[src/rtl/rsa_pkg.sv]
// Shared definitions for the RSA multi-precision multiply datapath.
package rsa_pkg;

    localparam int DEF_WIDTH = 32;
    localparam int DEF_LIMBS = 4;

    // Widest operand the limb helper can address.
    localparam int MAX_OPW = 4096;

    typedef enum logic [1:0] {
        ST_IDLE,
        ST_ISSUE,
        ST_DRAIN,
        ST_DONE
    } state_t;

    // Aligns limb 'idx' of a zero-extended operand to bit 0; the caller
    // keeps the low 'width' bits with a size cast.
    function automatic logic [MAX_OPW-1:0] limb_sel(
        input logic [MAX_OPW-1:0] vec,
        input int unsigned        idx,
        input int unsigned        width
    );
        return vec >> (idx * width);
    endfunction

endpackage

[src/rtl/mp_mul_retire_pipe.sv]
// Two-stage valid/tag delay line matching the external multiplier latency.
module mp_mul_retire_pipe #(
    parameter int TW = 3
) (
    input  logic          clk_i,
    input  logic          rst_i,
    input  logic          in_vld_i,
    input  logic [TW-1:0] in_tag_i,
    output logic          out_vld_o,
    output logic [TW-1:0] out_tag_o
);

    logic [1:0]    vld_q;
    logic [TW-1:0] tag0_q;
    logic [TW-1:0] tag1_q;

    // Shift valid and tag along with the product travelling through the multiplier.
    always_ff @(posedge clk_i) begin
        if (rst_i) begin
            vld_q  <= '0;
            tag0_q <= '0;
            tag1_q <= '0;
        end else begin
            vld_q  <= {vld_q[0], in_vld_i};
            tag0_q <= in_tag_i;
            tag1_q <= tag0_q;
        end
    end

    assign out_vld_o = vld_q[1];
    assign out_tag_o = tag1_q;

endmodule

[src/rtl/mp_mul_sched.sv]
// Multi-precision multiply scheduler: issues every limb pair to an external
// 2-cycle pipelined multiplier and accumulates the returned partial products.
module mp_mul_sched
    import rsa_pkg::*;
#(
    parameter int WIDTH = DEF_WIDTH,
    parameter int LIMBS = DEF_LIMBS
) (
    input  logic                     clk,
    input  logic                     rst,
    input  logic                     start,
    input  logic [LIMBS*WIDTH-1:0]   op_a,
    input  logic [LIMBS*WIDTH-1:0]   op_b,
    output logic                     busy,
    output logic                     done,
    output logic [2*LIMBS*WIDTH-1:0] result,
    output logic [WIDTH-1:0]         mul_a,
    output logic [WIDTH-1:0]         mul_b,
    input  logic [WIDTH-1:0]         mul_lo,
    input  logic [WIDTH-1:0]         mul_hi
);

    localparam int OPW   = LIMBS * WIDTH;
    localparam int RW    = 2 * OPW;
    localparam int NPAIR = LIMBS * LIMBS;
    localparam int KW    = $clog2(NPAIR + 1);
    localparam int TW    = $clog2(2 * LIMBS);

    state_t           state_q, state_d;
    logic [OPW-1:0]   a_q, a_d;
    logic [OPW-1:0]   b_q, b_d;
    logic [KW-1:0]    k_q, k_d;
    logic [KW-1:0]    r_q, r_d;
    logic [RW-1:0]    acc_q, acc_d;
    logic [WIDTH-1:0] mul_a_q, mul_a_d;
    logic [WIDTH-1:0] mul_b_q, mul_b_d;
    logic             iss_vld_q, iss_vld_d;
    logic [TW-1:0]    iss_tag_q, iss_tag_d;

    logic             ret_vld;
    logic [TW-1:0]    ret_tag;

    logic [MAX_OPW-1:0] src_a, src_b;
    logic [31:0]        kk, ii, jj;
    logic [WIDTH-1:0]   pair_a, pair_b;
    logic [TW-1:0]      pair_tag;

    logic [RW-1:0]      prod_ext;
    logic [31:0]        shamt;

    mp_mul_retire_pipe #(
        .TW (TW)
    ) u_retire (
        .clk_i     (clk),
        .rst_i     (rst),
        .in_vld_i  (iss_vld_q),
        .in_tag_i  (iss_tag_q),
        .out_vld_o (ret_vld),
        .out_tag_o (ret_tag)
    );

    // Select the next limb pair; the first pair comes straight from the ports
    // so it reaches the multiplier in the cycle right after the accepted start.
    always_comb begin
        src_a = '0;
        src_b = '0;
        if (state_q == ST_ISSUE) begin
            src_a[OPW-1:0] = a_q;
            src_b[OPW-1:0] = b_q;
            kk             = 32'(k_q);
        end else begin
            src_a[OPW-1:0] = op_a;
            src_b[OPW-1:0] = op_b;
            kk             = '0;
        end
        ii       = kk / LIMBS;
        jj       = kk % LIMBS;
        pair_a   = WIDTH'(limb_sel(src_a, jj, WIDTH));
        pair_b   = WIDTH'(limb_sel(src_b, ii, WIDTH));
        pair_tag = TW'(ii + jj);
    end

    // Position the returning product at limb offset (i+j) for the accumulator.
    always_comb begin
        prod_ext              = '0;
        prod_ext[2*WIDTH-1:0] = {mul_hi, mul_lo};
        shamt                 = 32'(ret_tag) * WIDTH;
    end

    // Next-state, issue and accumulate logic.
    always_comb begin
        state_d   = state_q;
        a_d       = a_q;
        b_d       = b_q;
        k_d       = k_q;
        r_d       = r_q;
        acc_d     = acc_q;
        mul_a_d   = '0;
        mul_b_d   = '0;
        iss_vld_d = 1'b0;
        iss_tag_d = '0;

        if (ret_vld) begin
            acc_d = acc_q + (prod_ext << shamt);
            r_d   = r_q + KW'(1);
        end

        case (state_q)
            ST_IDLE, ST_DONE: begin
                if (start) begin
                    a_d       = op_a;
                    b_d       = op_b;
                    acc_d     = '0;
                    r_d       = '0;
                    k_d       = KW'(1);
                    mul_a_d   = pair_a;
                    mul_b_d   = pair_b;
                    iss_vld_d = 1'b1;
                    iss_tag_d = pair_tag;
                    state_d   = ST_ISSUE;
                end else begin
                    state_d = ST_IDLE;
                end
            end
            ST_ISSUE: begin
                if (k_q == KW'(NPAIR)) begin
                    state_d = ST_DRAIN;
                end else begin
                    mul_a_d   = pair_a;
                    mul_b_d   = pair_b;
                    iss_vld_d = 1'b1;
                    iss_tag_d = pair_tag;
                    k_d       = k_q + KW'(1);
                end
            end
            ST_DRAIN: begin
                if (ret_vld && (r_q == KW'(NPAIR - 1))) begin
                    state_d = ST_DONE;
                end
            end
            default: state_d = ST_IDLE;
        endcase
    end

    // State and datapath registers with synchronous reset.
    always_ff @(posedge clk) begin
        if (rst) begin
            state_q   <= ST_IDLE;
            a_q       <= '0;
            b_q       <= '0;
            k_q       <= '0;
            r_q       <= '0;
            acc_q     <= '0;
            mul_a_q   <= '0;
            mul_b_q   <= '0;
            iss_vld_q <= 1'b0;
            iss_tag_q <= '0;
        end else begin
            state_q   <= state_d;
            a_q       <= a_d;
            b_q       <= b_d;
            k_q       <= k_d;
            r_q       <= r_d;
            acc_q     <= acc_d;
            mul_a_q   <= mul_a_d;
            mul_b_q   <= mul_b_d;
            iss_vld_q <= iss_vld_d;
            iss_tag_q <= iss_tag_d;
        end
    end

    assign busy   = (state_q == ST_ISSUE) || (state_q == ST_DRAIN);
    assign done   = (state_q == ST_DONE);
    assign result = acc_q;
    assign mul_a  = mul_a_q;
    assign mul_b  = mul_b_q;

endmodule

[config.mk]
export PLATFORM = ihp-sg13g2
export DESIGN_NAME = mp_mul_sched
export DESIGN_NICKNAME = d
export VERILOG_FILES = /design/src/rtl/rsa_pkg.sv /design/src/rtl/mp_mul_retire_pipe.sv /design/src/rtl/mp_mul_sched.sv
export SDC_FILE = /design/constraint.sdc
export NUM_CORES = 2
export LEC_CHECK = 0
export ABC_AREA = 1
export BUFFER_PORTS_ARGS = -buffer_cell sg13g2_buf_2
export CORE_UTILIZATION = 60
export CTS_CLUSTER_DIAMETER = 30
export DETAILED_ROUTE_END_ITERATION = 10
export GPL_ROUTABILITY_DRIVEN = 0
export GPL_TIMING_DRIVEN = 1
export PLACE_DENSITY_LB_ADDON = 0.2
export SETUP_SLACK_MARGIN = 0.3
export SLEW_MARGIN = 20
export SYNTH_ARGS = -nofsm -noshare
export SYNTH_HDL_FRONTEND = slang
export SYNTH_HIERARCHICAL = 1
export SYNTH_SLANG_ARGS = --single-unit
[constraint.sdc]
create_clock -name clk -period 4.65 [get_ports clk]
set_input_delay 0.2325 -clock clk [delete_from_list [all_inputs] [get_ports clk]]
set_output_delay 0.2325 -clock clk [all_outputs]
set_load 0.05 [all_outputs]
[ihp-sg13g2_excerpts/config.mk]
# Some lines of ihp-sg13g2/config.mk
# A value set with ?= is a default, which the design's own settings replace.
export DONT_USE_CELLS += \
sg13g2_lgcp_1 \
sg13g2_sighold \
sg13g2_slgcp_1 \
sg13g2_dfrbp_2
export IO_PLACER_V ?= Metal2
export IO_PLACER_H ?= Metal3
export MIN_ROUTING_LAYER    ?= Metal2
export MAX_ROUTING_LAYER    ?= Metal5
[ihp-sg13g2_excerpts/tech.lef]
# Some lines of ihp-sg13g2/lef/sg13g2_tech.lef
LAYER Metal2
  TYPE ROUTING ;
  DIRECTION VERTICAL ;
  PITCH 0.48 ;
  WIDTH 0.20 ;
END Metal2
LAYER Metal3
  TYPE ROUTING ;
  DIRECTION HORIZONTAL ;
  PITCH 0.42 ;
  WIDTH 0.20 ;
END Metal3
LAYER Metal4
  TYPE ROUTING ;
  DIRECTION VERTICAL ;
  PITCH 0.48 ;
  WIDTH 0.20 ;
END Metal4
LAYER Metal5
  TYPE ROUTING ;
  DIRECTION HORIZONTAL ;
  PITCH 0.42 ;
  WIDTH 0.20 ;
END Metal5
# Some lines of ihp-sg13g2/lef/sg13g2_stdcell.lef
SITE CoreSite
  CLASS CORE ;
  SIZE 0.48 BY 3.78 ;
END CoreSite
[ihp-sg13g2_excerpts/setRC.tcl]
# Some lines of ihp-sg13g2/setRC.tcl
# Resistance in kohm and capacitance in pF, per um of wire. Final timing uses extracted values instead.
set_layer_rc -layer Metal2 -resistance 2.53519E-03 -capacitance 1.69121E-04
set_layer_rc -layer Metal3 -resistance 1.54329E-03 -capacitance 1.82832E-04
set_layer_rc -layer Metal4 -resistance 6.31424E-04 -capacitance 1.66454E-04
set_layer_rc -layer Metal5 -resistance 6.84051E-04 -capacitance 8.57431E-05
set_wire_rc -signal -resistance 2.07259E-03 -capacitance 1.73072E-04
set_wire_rc -clock -resistance 2.48603E-03 -capacitance 1.44812E-04
[ihp-sg13g2_excerpts/cells.lib]
/* Excerpt of the cell library that the flow read, with its values unchanged. Cells: for some kinds
   of gate, the type with the most instances after synthesis. It also covers part of the worst setup
   path after layout. Some of that path's arcs have their delay table, with only the index points
   near the path's slews and loads. Where several tables fit an arc's edges, the slowest sets its
   delay; tables that set no delay on this path are left out. Further tables are examples, with
   their first few index points only. Other cells, attributes and tables are omitted. */
/* ihp-sg13g2/lib/sg13g2_stdcell_typ_1p20V_25C.lib */
library (sg13g2_stdcell_typ_1p20V_25C) {
  delay_model : table_lookup;
  capacitive_load_unit (1,pf);
  leakage_power_unit : "1pW";
  time_unit : "1ns";
  voltage_unit : "1V";
  nom_temperature : 25;
  nom_voltage : 1.2;
  operating_conditions (sg13g2_stdcell_typ_1p20V_25C) {
    process : 1;
    temperature : 25;
    voltage : 1.2;
  }
  power_lut_template (POWER_7x7ds1) {
    variable_1 : input_transition_time;
    variable_2 : total_output_net_capacitance;
  }
  lu_table_template (TIMING_DELAY_7x7ds1) {
    variable_1 : input_net_transition;
    variable_2 : total_output_net_capacitance;
  }
  cell (sg13g2_a21oi_1) {
    area : 9.072;
    cell_leakage_power : 114.477;
    pin (Y) {
      direction : "output";
      function : "!((A1*A2)+B1)";
      internal_power () {
        related_pin : "B1";
        rise_power (POWER_7x7ds1) {
          index_1 ("0.0186, 0.0966, 0.174");
          index_2 ("0.001, 0.0234, 0.039");
          values ( \
            "0.00220478, 0.00264468, 0.0026041", \
            "0.00214634, 0.00240001, 0.00244723", \
            "0.00229774, 0.00232475, 0.00238325" \
          );
        }
      }
    }
    pin (A1) {
      direction : "input";
      capacitance : 0.00301392;
    }
    pin (A2) {
      direction : "input";
      capacitance : 0.00304949;
    }
    pin (B1) {
      direction : "input";
      capacitance : 0.00287829;
    }
  }
  cell (sg13g2_a221oi_1) {
    area : 14.5152;
    pin (Y) {
      direction : "output";
      function : "!((A1*A2)+(B1*B2)+C1)";
      timing () {
        related_pin : "B1";
        timing_sense : negative_unate;
        timing_type : combinational;
        when : "(A1 * !A2 * B2 * !C1)";
        cell_rise (TIMING_DELAY_7x7ds1) {
          index_1 ("0.0186, 0.0966, 0.174");
          index_2 ("0.001, 0.0234, 0.039");
          values ( \
            "0.0954356, 0.296232, 0.433787", \
            "0.122105, 0.32595, 0.464102", \
            "0.141586, 0.351917, 0.490416" \
          );
        }
      }
    }
    pin (A1) {
      direction : "input";
      capacitance : 0.00296655;
    }
    pin (A2) {
      direction : "input";
      capacitance : 0.00300247;
    }
    pin (B1) {
      direction : "input";
      capacitance : 0.00292453;
    }
    pin (B2) {
      direction : "input";
      capacitance : 0.00302059;
    }
    pin (C1) {
      direction : "input";
      capacitance : 0.0028559;
    }
  }
  cell (sg13g2_buf_2) {
    area : 9.072;
    pin (X) {
      direction : "output";
      function : "A";
      timing () {
        related_pin : "A";
        timing_sense : positive_unate;
        timing_type : combinational;
        cell_rise (TIMING_DELAY_7x7ds1) {
          index_1 ("0.0186, 0.0966, 0.174");
          index_2 ("0.001, 0.0468");
          values ( \
            "0.0560683, 0.126202", \
            "0.0935084, 0.164723", \
            "0.117733, 0.190429" \
          );
        }
      }
    }
    pin (A) {
      direction : "input";
      capacitance : 0.00261926;
    }
  }
  cell (sg13g2_inv_1) {
    area : 5.4432;
    cell_leakage_power : 63.0032;
    pin (Y) {
      direction : "output";
      function : "!(A)";
    }
    pin (A) {
      direction : "input";
      capacitance : 0.00286745;
    }
  }
  cell (sg13g2_nand2_1) {
    area : 7.2576;
    cell_leakage_power : 81.2456;
    pin (Y) {
      direction : "output";
      function : "!(A*B)";
    }
    pin (A) {
      direction : "input";
      capacitance : 0.00288593;
    }
    pin (B) {
      direction : "input";
      capacitance : 0.00297812;
    }
  }
  cell (sg13g2_nand2_2) {
    area : 10.8864;
    pin (Y) {
      direction : "output";
      function : "!(A*B)";
      timing () {
        related_pin : "A";
        timing_sense : negative_unate;
        timing_type : combinational;
        cell_fall (TIMING_DELAY_7x7ds1) {
          index_1 ("0.0186, 0.0966");
          index_2 ("0.001, 0.0468");
          values ( \
            "0.027759, 0.128487", \
            "0.0486642, 0.169885" \
          );
        }
      }
    }
    pin (A) {
      direction : "input";
      capacitance : 0.00559162;
    }
    pin (B) {
      direction : "input";
      capacitance : 0.00571313;
    }
  }
  cell (sg13g2_nor2_1) {
    area : 7.2576;
    cell_leakage_power : 82.9235;
    pin (Y) {
      direction : "output";
      function : "!(A+B)";
      timing () {
        related_pin : "B";
        timing_sense : negative_unate;
        timing_type : combinational;
        cell_fall (TIMING_DELAY_7x7ds1) {
          index_1 ("0.0186, 0.0966, 0.174");
          index_2 ("0.001, 0.0234");
          values ( \
            "0.0219387, 0.0737406", \
            "0.0431965, 0.119781", \
            "0.0545436, 0.154157" \
          );
        }
      }
    }
    pin (A) {
      direction : "input";
      capacitance : 0.00304068;
    }
    pin (B) {
      direction : "input";
      capacitance : 0.00291906;
    }
  }
}
; ---- Word level (Yosys, flattened, before mapping)
; Index checks and enable logic that the tools add are counted.
[word_totals]
in_bits = 323
register_bits = 600
ram_bits = 0
latchBits = 0
mem_count = 0
rom_bits = 0
output_inout_bits = 322
[op_classes]
add_sub_neg = 4
eq_ne = 9
magnitude_cmp = 0
reduce_logical = 8
shift = 3
n_div = 0
n_mul = 0
n_bitwise = 0
mux = 28
[op_table]
columns = operator, n
row1 = $mux 256, 3
row2 = $add 256x256->256, 1
row3 = $mux 128, 2
row4 = $shl 64x8->256, 1
row5 = $mux 32, 4
row6 = $pmux 32 s2, 2
row7 = $shr 128x32->32, 1
row8 = $shr 128x7->32, 1
row9 = $mux 5, 6
row10 = $add 5x1->5 const B, 2
row11 = $pmux 5 s2, 1
row12 = $mux 3, 2
row13 = $ne 2x2->1 const B, 3
row14 = $pmux 2 s3, 1
row15 = $pmux 3 s2, 1
row16 = $eq 5x4->1 const B, 1
row17 = $eq 5x5->1 const B, 1
row18 = $eq 2x2->1 const B, 2
row19 = $mux 2, 2
row20 = $reduce_and 2->1, 2
row21 = $add 3x2->3, 1
row22 = $mux 1, 3
row23 = $reduce_and 3->1, 1
row24 = $eq 2x1->1 const B, 1
row25 = 7 further kinds, 7

; ---- Longest topological paths before layout
[depth]
depth_word = 5
depth_mapped = 63
ltp_nobuf = 63

; ---- By module
; Netlist, hierarchy kept.
[modules_own_cells]
columns = mod, cells_per_inst, instances, area_per_inst_um2, seq_area_each_um2
row1 = mp_mul_sched, 7345, 1, 86474.3, 29001.4
row2 = mp_mul_retire_pipe, 25, 1, 500.8, 391.9

; ---- Worst setup path after synthesis
; Ideal clock, no wire load.
[synth_path]
path_kind = register to register
startpoint = reg acc_q[1] (netlist: result[1])
endpoint = reg acc_q[248] (netlist: result[248])
path_slack_ns = 1.084
stages_incl_launch_ff = 62
arrival_time_ns = 3.442
period_less_slack_ns = 3.566
path_cell_list = dfrbpq_1 -> nand4_1 -> buf_4 -> nand3_1 -> nand2_2 -> nand2_2 -> a21oi_2 -> nand2_2 -> nand2_2 -> nand2_2 -> nand2_2 -> nand2_2 -> nand2_2 -> nand2_2 -> nand2_1 -> nand2_2 -> nand2_2 -> nand2_2 -> [... 26 more ...] -> nand2_2 -> nand2_1 -> nand2_2 -> nand2_2 -> nand2_2 -> nand2_1 -> nand2_2 -> nand2_2 -> nand2_2 -> nand2_2 -> nand2_2 -> nand2_1 -> nand2_2 -> nand2_1 -> nand2_1 -> nand2_1 -> nand2_1 -> a21oi_1
[synth_via]
elab_chain_cells = 4
[synth_lines]
columns = item, line
row1 = "start, declared", mp_mul_sched.sv:34  ; logic [RW-1:0] acc_q, acc_d;
row2 = "start signal, assigned", mp_mul_sched.sv:153  ; acc_q <= '0;
row3 = "start signal, assigned", mp_mul_sched.sv:164  ; acc_q <= acc_d;
row4 = $add 256x256->256 (*), mp_mul_sched.sv:104  ; acc_d = acc_q + (prod_ext << shamt);
row5 = $mux 256 (*), mp_mul_sched.sv:103  ; if (ret_vld) begin
row6 = $mux 256, mp_mul_sched.sv:110  ; if (start) begin
row7 = $mux 256 (*), mp_mul_sched.sv:108  ; case (state_q)
; Every way passes the cells marked *; elsewhere a longest branch is shown, timed or not.
; A chain may end at the register's enable or synchronous reset.

; ---- Final worst setup path
[layout_path]
startpoint = reg u_retire.tag1_q[0] (netlist: u_retire/out_tag_o[0])
endpoint = reg acc_q[65] (netlist: result[65])
[layout_via]
elab_chain_cells = 5
[layout_lines]
columns = item, line
row1 = "start, declared", mp_mul_retire_pipe.sv:15  ; logic [TW-1:0] tag1_q;
row2 = "start signal, assigned", mp_mul_retire_pipe.sv:26  ; tag1_q <= tag0_q;
row3 = $shl 64x8->256 (*), mp_mul_sched.sv:104
row4 = $add 256x256->256 (*), mp_mul_sched.sv:104
row5 = $mux 256 (*), mp_mul_sched.sv:103
row6 = $mux 256, mp_mul_sched.sv:110
row7 = $mux 256 (*), mp_mul_sched.sv:108
; Marks and branches as above.

; ---- Use of the excerpt's cells after synthesis
[synth_cell_usage]
columns = cell, n, total_area_um2
row1 = inv_1, 1191, 6482.9
row2 = nor2_1, 1112, 8070.5
row3 = a21oi_1, 999, 9062.9
row4 = nand2_1, 927, 6727.8
row5 = nand2_2, 330, 3592.5
row6 = a221oi_1, 150, 2177.3
row7 = buf_2, 19, 172.4
row8 = other types (34), 2642, 50688.9
row9 = all cells, 7370, 86975.0

; ---- Worst setup path after layout, arc by arc
; Loads are pin plus wire capacitance. Wire resistance can move a delay away from a plain table lookup.
[layout_launch]
path_kind = register to register
launch_clock_arrival_ns = 0.3986
[layout_path_arcs]
columns = cell, arc, edge_in_out, wire_delay_in_ns, input_transition_ns, load_pF, arc_delay_ns, out_arrival_ns
row1 = dfrbpq_2, CLK->Q, rise->fall, 0.0000, 0.0225, 0.0191, 0.1931, 0.5917
row2 = buf_8, A->X, fall->fall, 0.0002, 0.0419, 0.0482, 0.0904, 0.6822
row3 = nor2_2, B->Y, fall->rise, 0.0013, 0.0330, 0.0171, 0.0856, 0.7692
row4 = nand4_1, B->Y, rise->fall, 0.0002, 0.0870, 0.0091, 0.1601, 0.9295
row5 = nand3_1, A->Y, fall->rise, 0.0001, 0.1361, 0.0147, 0.1129, 1.0425
row6 = buf_1, A->X, rise->rise, 0.0002, 0.0914, 0.0052, 0.0932, 1.1360
row7 = buf_2, A->X, rise->rise, 0.0001, 0.0331, 0.0130, 0.0814, 1.2174
row8 = nand2_2, A->Y, rise->fall, 0.0000, 0.0374, 0.0094, 0.0520, 1.2695
row9 = nand3_1, C->Y, fall->rise, 0.0001, 0.0436, 0.0126, 0.0768, 1.3464
row10 = nand2_2, A->Y, rise->fall, 0.0001, 0.0747, 0.0117, 0.0697, 1.4161
row11 = nand3_1, A->Y, fall->rise, 0.0001, 0.0539, 0.0066, 0.0546, 1.4708
row12 = nand2_2, A->Y, rise->fall, 0.0001, 0.0497, 0.0153, 0.0700, 1.5409
row13 = [... 39 more ...], -, -, -, -, -, -, -
row14 = buf_1, A->X, rise->rise, 0.0001, 0.0356, 0.0072, 0.0751, 3.8652
row15 = buf_1, A->X, rise->rise, 0.0001, 0.0386, 0.0028, 0.0636, 3.9289
row16 = buf_1, A->X, rise->rise, 0.0000, 0.0223, 0.0061, 0.0661, 3.9950
row17 = buf_1, A->X, rise->rise, 0.0001, 0.0338, 0.0076, 0.0754, 4.0705
row18 = buf_1, A->X, rise->rise, 0.0001, 0.0399, 0.0082, 0.0798, 4.1504
row19 = buf_1, A->X, rise->rise, 0.0001, 0.0424, 0.0114, 0.0902, 4.2408
row20 = buf_1, A->X, rise->rise, 0.0003, 0.0549, 0.0112, 0.0950, 4.3360
row21 = buf_1, A->X, rise->rise, 0.0002, 0.0544, 0.0037, 0.0729, 4.4092
row22 = nand2_1, A->Y, rise->fall, 0.0000, 0.0262, 0.0172, 0.1014, 4.5106
row23 = nor2_1, B->Y, fall->rise, 0.0004, 0.1182, 0.0048, 0.0871, 4.5981
row24 = nor2_1, B->Y, rise->fall, 0.0000, 0.0731, 0.0055, 0.0507, 4.6488
row25 = a221oi_1, B1->Y, fall->rise, 0.0001, 0.0678, 0.0031, 0.1310, 4.7799
[layout_path_end]
arrival_time_ns = 4.7800
required_time_ns = 4.9109
path_slack_ns = 0.1310

==> flow_summary_export.csv <==
group,metric,value,unit
sta,final_setup_vio_count,0,
critical_path,critPathRequiredTime,4.91,ns
finish,share_of_layout_cells_above_drive_strength_1,0.1603,
critical_path,critical_path.max_fanout,8,
floorplanning,floorplan.die.height,415.7,um
finish,nNetsFinal,9712,
route,postRouteWirelength,293100,um
clocking,cts.clk_slew.worst_paths,0.02,ns
route,via_count,60420,
placement,portBuffers,644,
sta,fanout_violations,1,
critical_path,cp.arrival,4.78,ns
placement,dp_cells,8717,
route,wl_metal4,47190,um
finish,antenna_cells,0,
job,drv_cap,0,
worst_hold_path,worstHoldPathCells,3,
route,initial_drt_pass_iterations,6,
power_and_ir_drop,power.static_leakage,2758,nW
run_status,outcome,"complete, but fails checks",
route,wire_per_inst,30.80,um
grt,globalRoute.totalOverflow,0,
grt,grt_max_degree,17,
critical_path,worst-r2r-cell-count,62,
finish,area.growth.synth_to_final,31.02,%
floorplanning,die_width,415.7,um
critical_path,cp_common_cell,"nand2_2",
critical_path,r2r_setup_slack,0.13,ns
sta,worst_slew_pin_slew,0.6127,ns
grt,grtUsageTotal,0.2079,
route,drt-metal2-wl,126000,um
sta,slew-limit-headroom,0.7556,
grt,grt_pass1_vias,54470,
clocking,ctsHtreeMaxLevel,5,
clocking,ctsRootBufferMaster,"buf_16",
route,remaining_drc_errors,0,
sta,clock.fmax,221.3,MHz
grt,grt_pass1_wl,412800,um
clocking,clock_buffer_depth,4,
yosys,part_of_the_yosys_area_used_for_sequential_elements,0.3380,
sta,timing_max_transition_violations_final,0,
route,postRouteAntennaNets,0,
power_and_ir_drop,ir_drop,5565,uV
sta,fin_crit,4.519,ns
worst_hold_path,worst_hold_path_class,"in -> reg",
sta,timing_hold_violations_final,0,
yosys,synthesis.yosys.warnings,4,
yosys,postSynthRegisterBits,600,
critical_path,timing_worst_setup_path_type,"reg -> reg",
finish,fin_cells,9514,
route,routed-wl-metal3,117600,um
worst_hold_path,hold-path-endpoint,"a_q[8]$_SDFFE_PP0P_",
critical_path,start_kind,"register",
sta,min_period_over_period,0.9718,
critical_path,timing.critical_path.to_type,"register",
run_status,failed_checks,"max-fanout violations",
floorplanning,initial_core_util,0.6053,
clocking,worst_skew_pair.late_latency,0.42,ns
placement,detailed_place_hpwl,213700,um
yosys,postSynthCellCount,7370,
floorplanning,num_rows,100,
critical_path,crit_slowest_cell,"dfrbpq_2",
critical_path,reg_to_reg_startpoint,"u_retire/out_tag_o[0]$_SDFF_PP0_",
yosys,syn_avg_cell_area,11.80,um^2
power_and_ir_drop,power_density,171.7,nW/um^2
floorplanning,floorplan.tapcells,0,
clocking,cts_inserted_buffers,218,
route,number_of_drc_markers_in_iteration_0,6663,
clocking,clock_sinks,600,
worst_hold_path,min_from,"op_a[8]",
power_and_ir_drop,post-layout-total-power,19.57,mW
route,viasPerCell,6.351,
floorplanning,ioPinCount,645,
critical_path,slowest_delay,0.19,ns
yosys,cell_area_synth,86980,um^2
yosys,synth_cell_types,41,
sta,finClkSkew,0.01931,ns
clocking,tritoncts_clock_tree,"built",
critical_path,crit-reg2reg-capture,"result[65]$_SDFF_PP0_",
floorplanning,die_area,172800,um^2
grt,antenna_found_initial,0,
floorplanning,floorplan.core_area,143700,um^2
sta,rsz_0062_raised_after_global_routing,"yes",
flip-flops by register name, indices dropped and copies added, names as in the netlist, 5 cells and up:
signal / count
mul_a: 32
r_q: 5
a_q: 128
k_q: 5
result: 256
mul_b: 32
b_q: 128
layout by cell type, fill, tap and decap left out, types with 2 or more instances in the layout:
cell,count
a21o_1,30
a21oi_1,986
a21oi_2,17
a221oi_1,150
and2_1,56
and3_1,7
buf_1,699
buf_16,237
buf_2,671
buf_4,6
buf_8,29
dfrbpq_1,597
dfrbpq_2,3
dlygate4sd3_1,196
inv_1,1230
inv_2,43
inv_4,12
inv_8,2
mux2_1,18
mux2_2,11
nand2_1,844
nand2_2,413
nand2b_1,81
nand2b_2,6
nand3_1,209
nand4_1,13
nor2_1,1087
nor2_2,36
nor2b_1,41
nor2b_2,26
nor3_1,71
nor3_2,10
nor4_1,6
o21ai_1,848
or2_1,4
tiehi,600
xnor2_1,110
xor2_1,104
metal layers:
metal,share of wire,GRT usage
Metal2,0.43,0.4903
Metal3,0.40,0.3057
Metal5,0.0079,0.0007312
Metal4,0.16,0.05708
synth_stat cells (all sizes together):
cell type / n / share of area
nor2: 1123 / 0.094
o21ai: 848 / 0.088
and3: 7 / 0.0010
nand4: 13 / 0.0016
xor2: 104 / 0.017
or2: 5 / 0.00054
mux2: 29 / 0.0062
buf: 375 / 0.050
nor4: 6 / 0.00075
inv: 1202 / 0.076
nand2b: 87 / 0.0095
tiehi: 2 / 0.00017
a21o: 31 / 0.0045
a221oi: 150 / 0.025
nor3: 81 / 0.0087
nand3b: 1 / 0.00015
and2: 56 / 0.0058
nand2: 1257 / 0.12
nor2b: 67 / 0.0080
dfrbpq: 600 / 0.34
xnor2: 110 / 0.018
dlygate4sd2: 3 / 0.00050
a21oi: 1003 / 0.10
a22oi: 1 / 0.00012
nand3: 209 / 0.022
metrics by stage:
stage	utilization	setup TNS, ns	instance area [um^2]	setup slack (ns)	hold slack (ns)
after detailed placement	0.6706	0	96360	0.05034	0.2422
after global routing	0.7930	-0.2319	114000	-0.1848	0.0006287
after global placement	0.6706	0	96360	0.1652	0.2364
after CTS	0.7764	0	111600	0.3014	0.002766
final	0.7930	0	114000	0.1310	0.06367
after floorplan	-	0	91320	1.084	0.2359
where the power goes:
group,switching [mW],internal (mW)
Sequential,0.102,7.34
Combinational,1.06,0.483
Clock,2.78,7.81
Total,3.93,15.6
repair_timing:
| action | 4_1_cts | 5_1_grt |
|---|---|---|
| hold buffers | 195 | 1 |
| gates resized for setup | 17 | 156 |
| hold endpoints to repair | 218 | 1 |
| setup buffers | 13 | 243 |
| gates cloned | 0 | 0 |
| setup endpoints to repair | 28 | 84 |
| pin swaps | 10 | 53 |
cell type report:
| class | count | area [um^2] |
|---|---|---|
| clock buffers | 259 | 11270 |
| tie cells | 600 | 4355 |
| flip-flops and latches | 600 | 29400 |
| fillers | 5942 | 29740 |
| inverters | 1202 | 6623 |
| repair buffers | 1579 | 14610 |
| clock inverters | 86 | 586.1 |
| multi-input cells | 5188 | 47110 |
kinds of logic after synthesis:
family / share of synthesized area
and+or+nand+nor: 0.2707
AOI/OAI and AO/OA: 0.2230
buffers and inverters: 0.1263
DFF: 0.3380
xor gates and xnor gates: 0.03571
muxes: 0.006175
other: 0.0001669
how the worst max path moves through the flow:
stage                     cells after the start  slack [ns]                     end                             start
after CTS                                    61        0.30  result[250]$_SDFF_PP0_  u_retire/out_tag_o[0]$_SDFF_PP0_
after global routing                         62       -0.18   result[65]$_SDFF_PP0_  u_retire/out_tag_o[0]$_SDFF_PP0_
after detailed placement                     60        0.05  result[242]$_SDFF_PP0_                         mul_lo[0]
final                                        62        0.13   result[65]$_SDFF_PP0_  u_retire/out_tag_o[0]$_SDFF_PP0_
after global placement                       61        0.17  result[242]$_SDFF_PP0_                         mul_lo[0]
after floorplan                              61        1.08  result[248]$_SDFF_PP0_              result[1]$_SDFF_PP0_
critical path: cells and delay by family, from the launching register on:
kind            cells  cell delay [ns]
flops               1             0.19
simple gates       38             2.36
compound gates      1             0.13
buf+inv            23             1.68
Note: power is estimated with default switching activity, not from simulation.
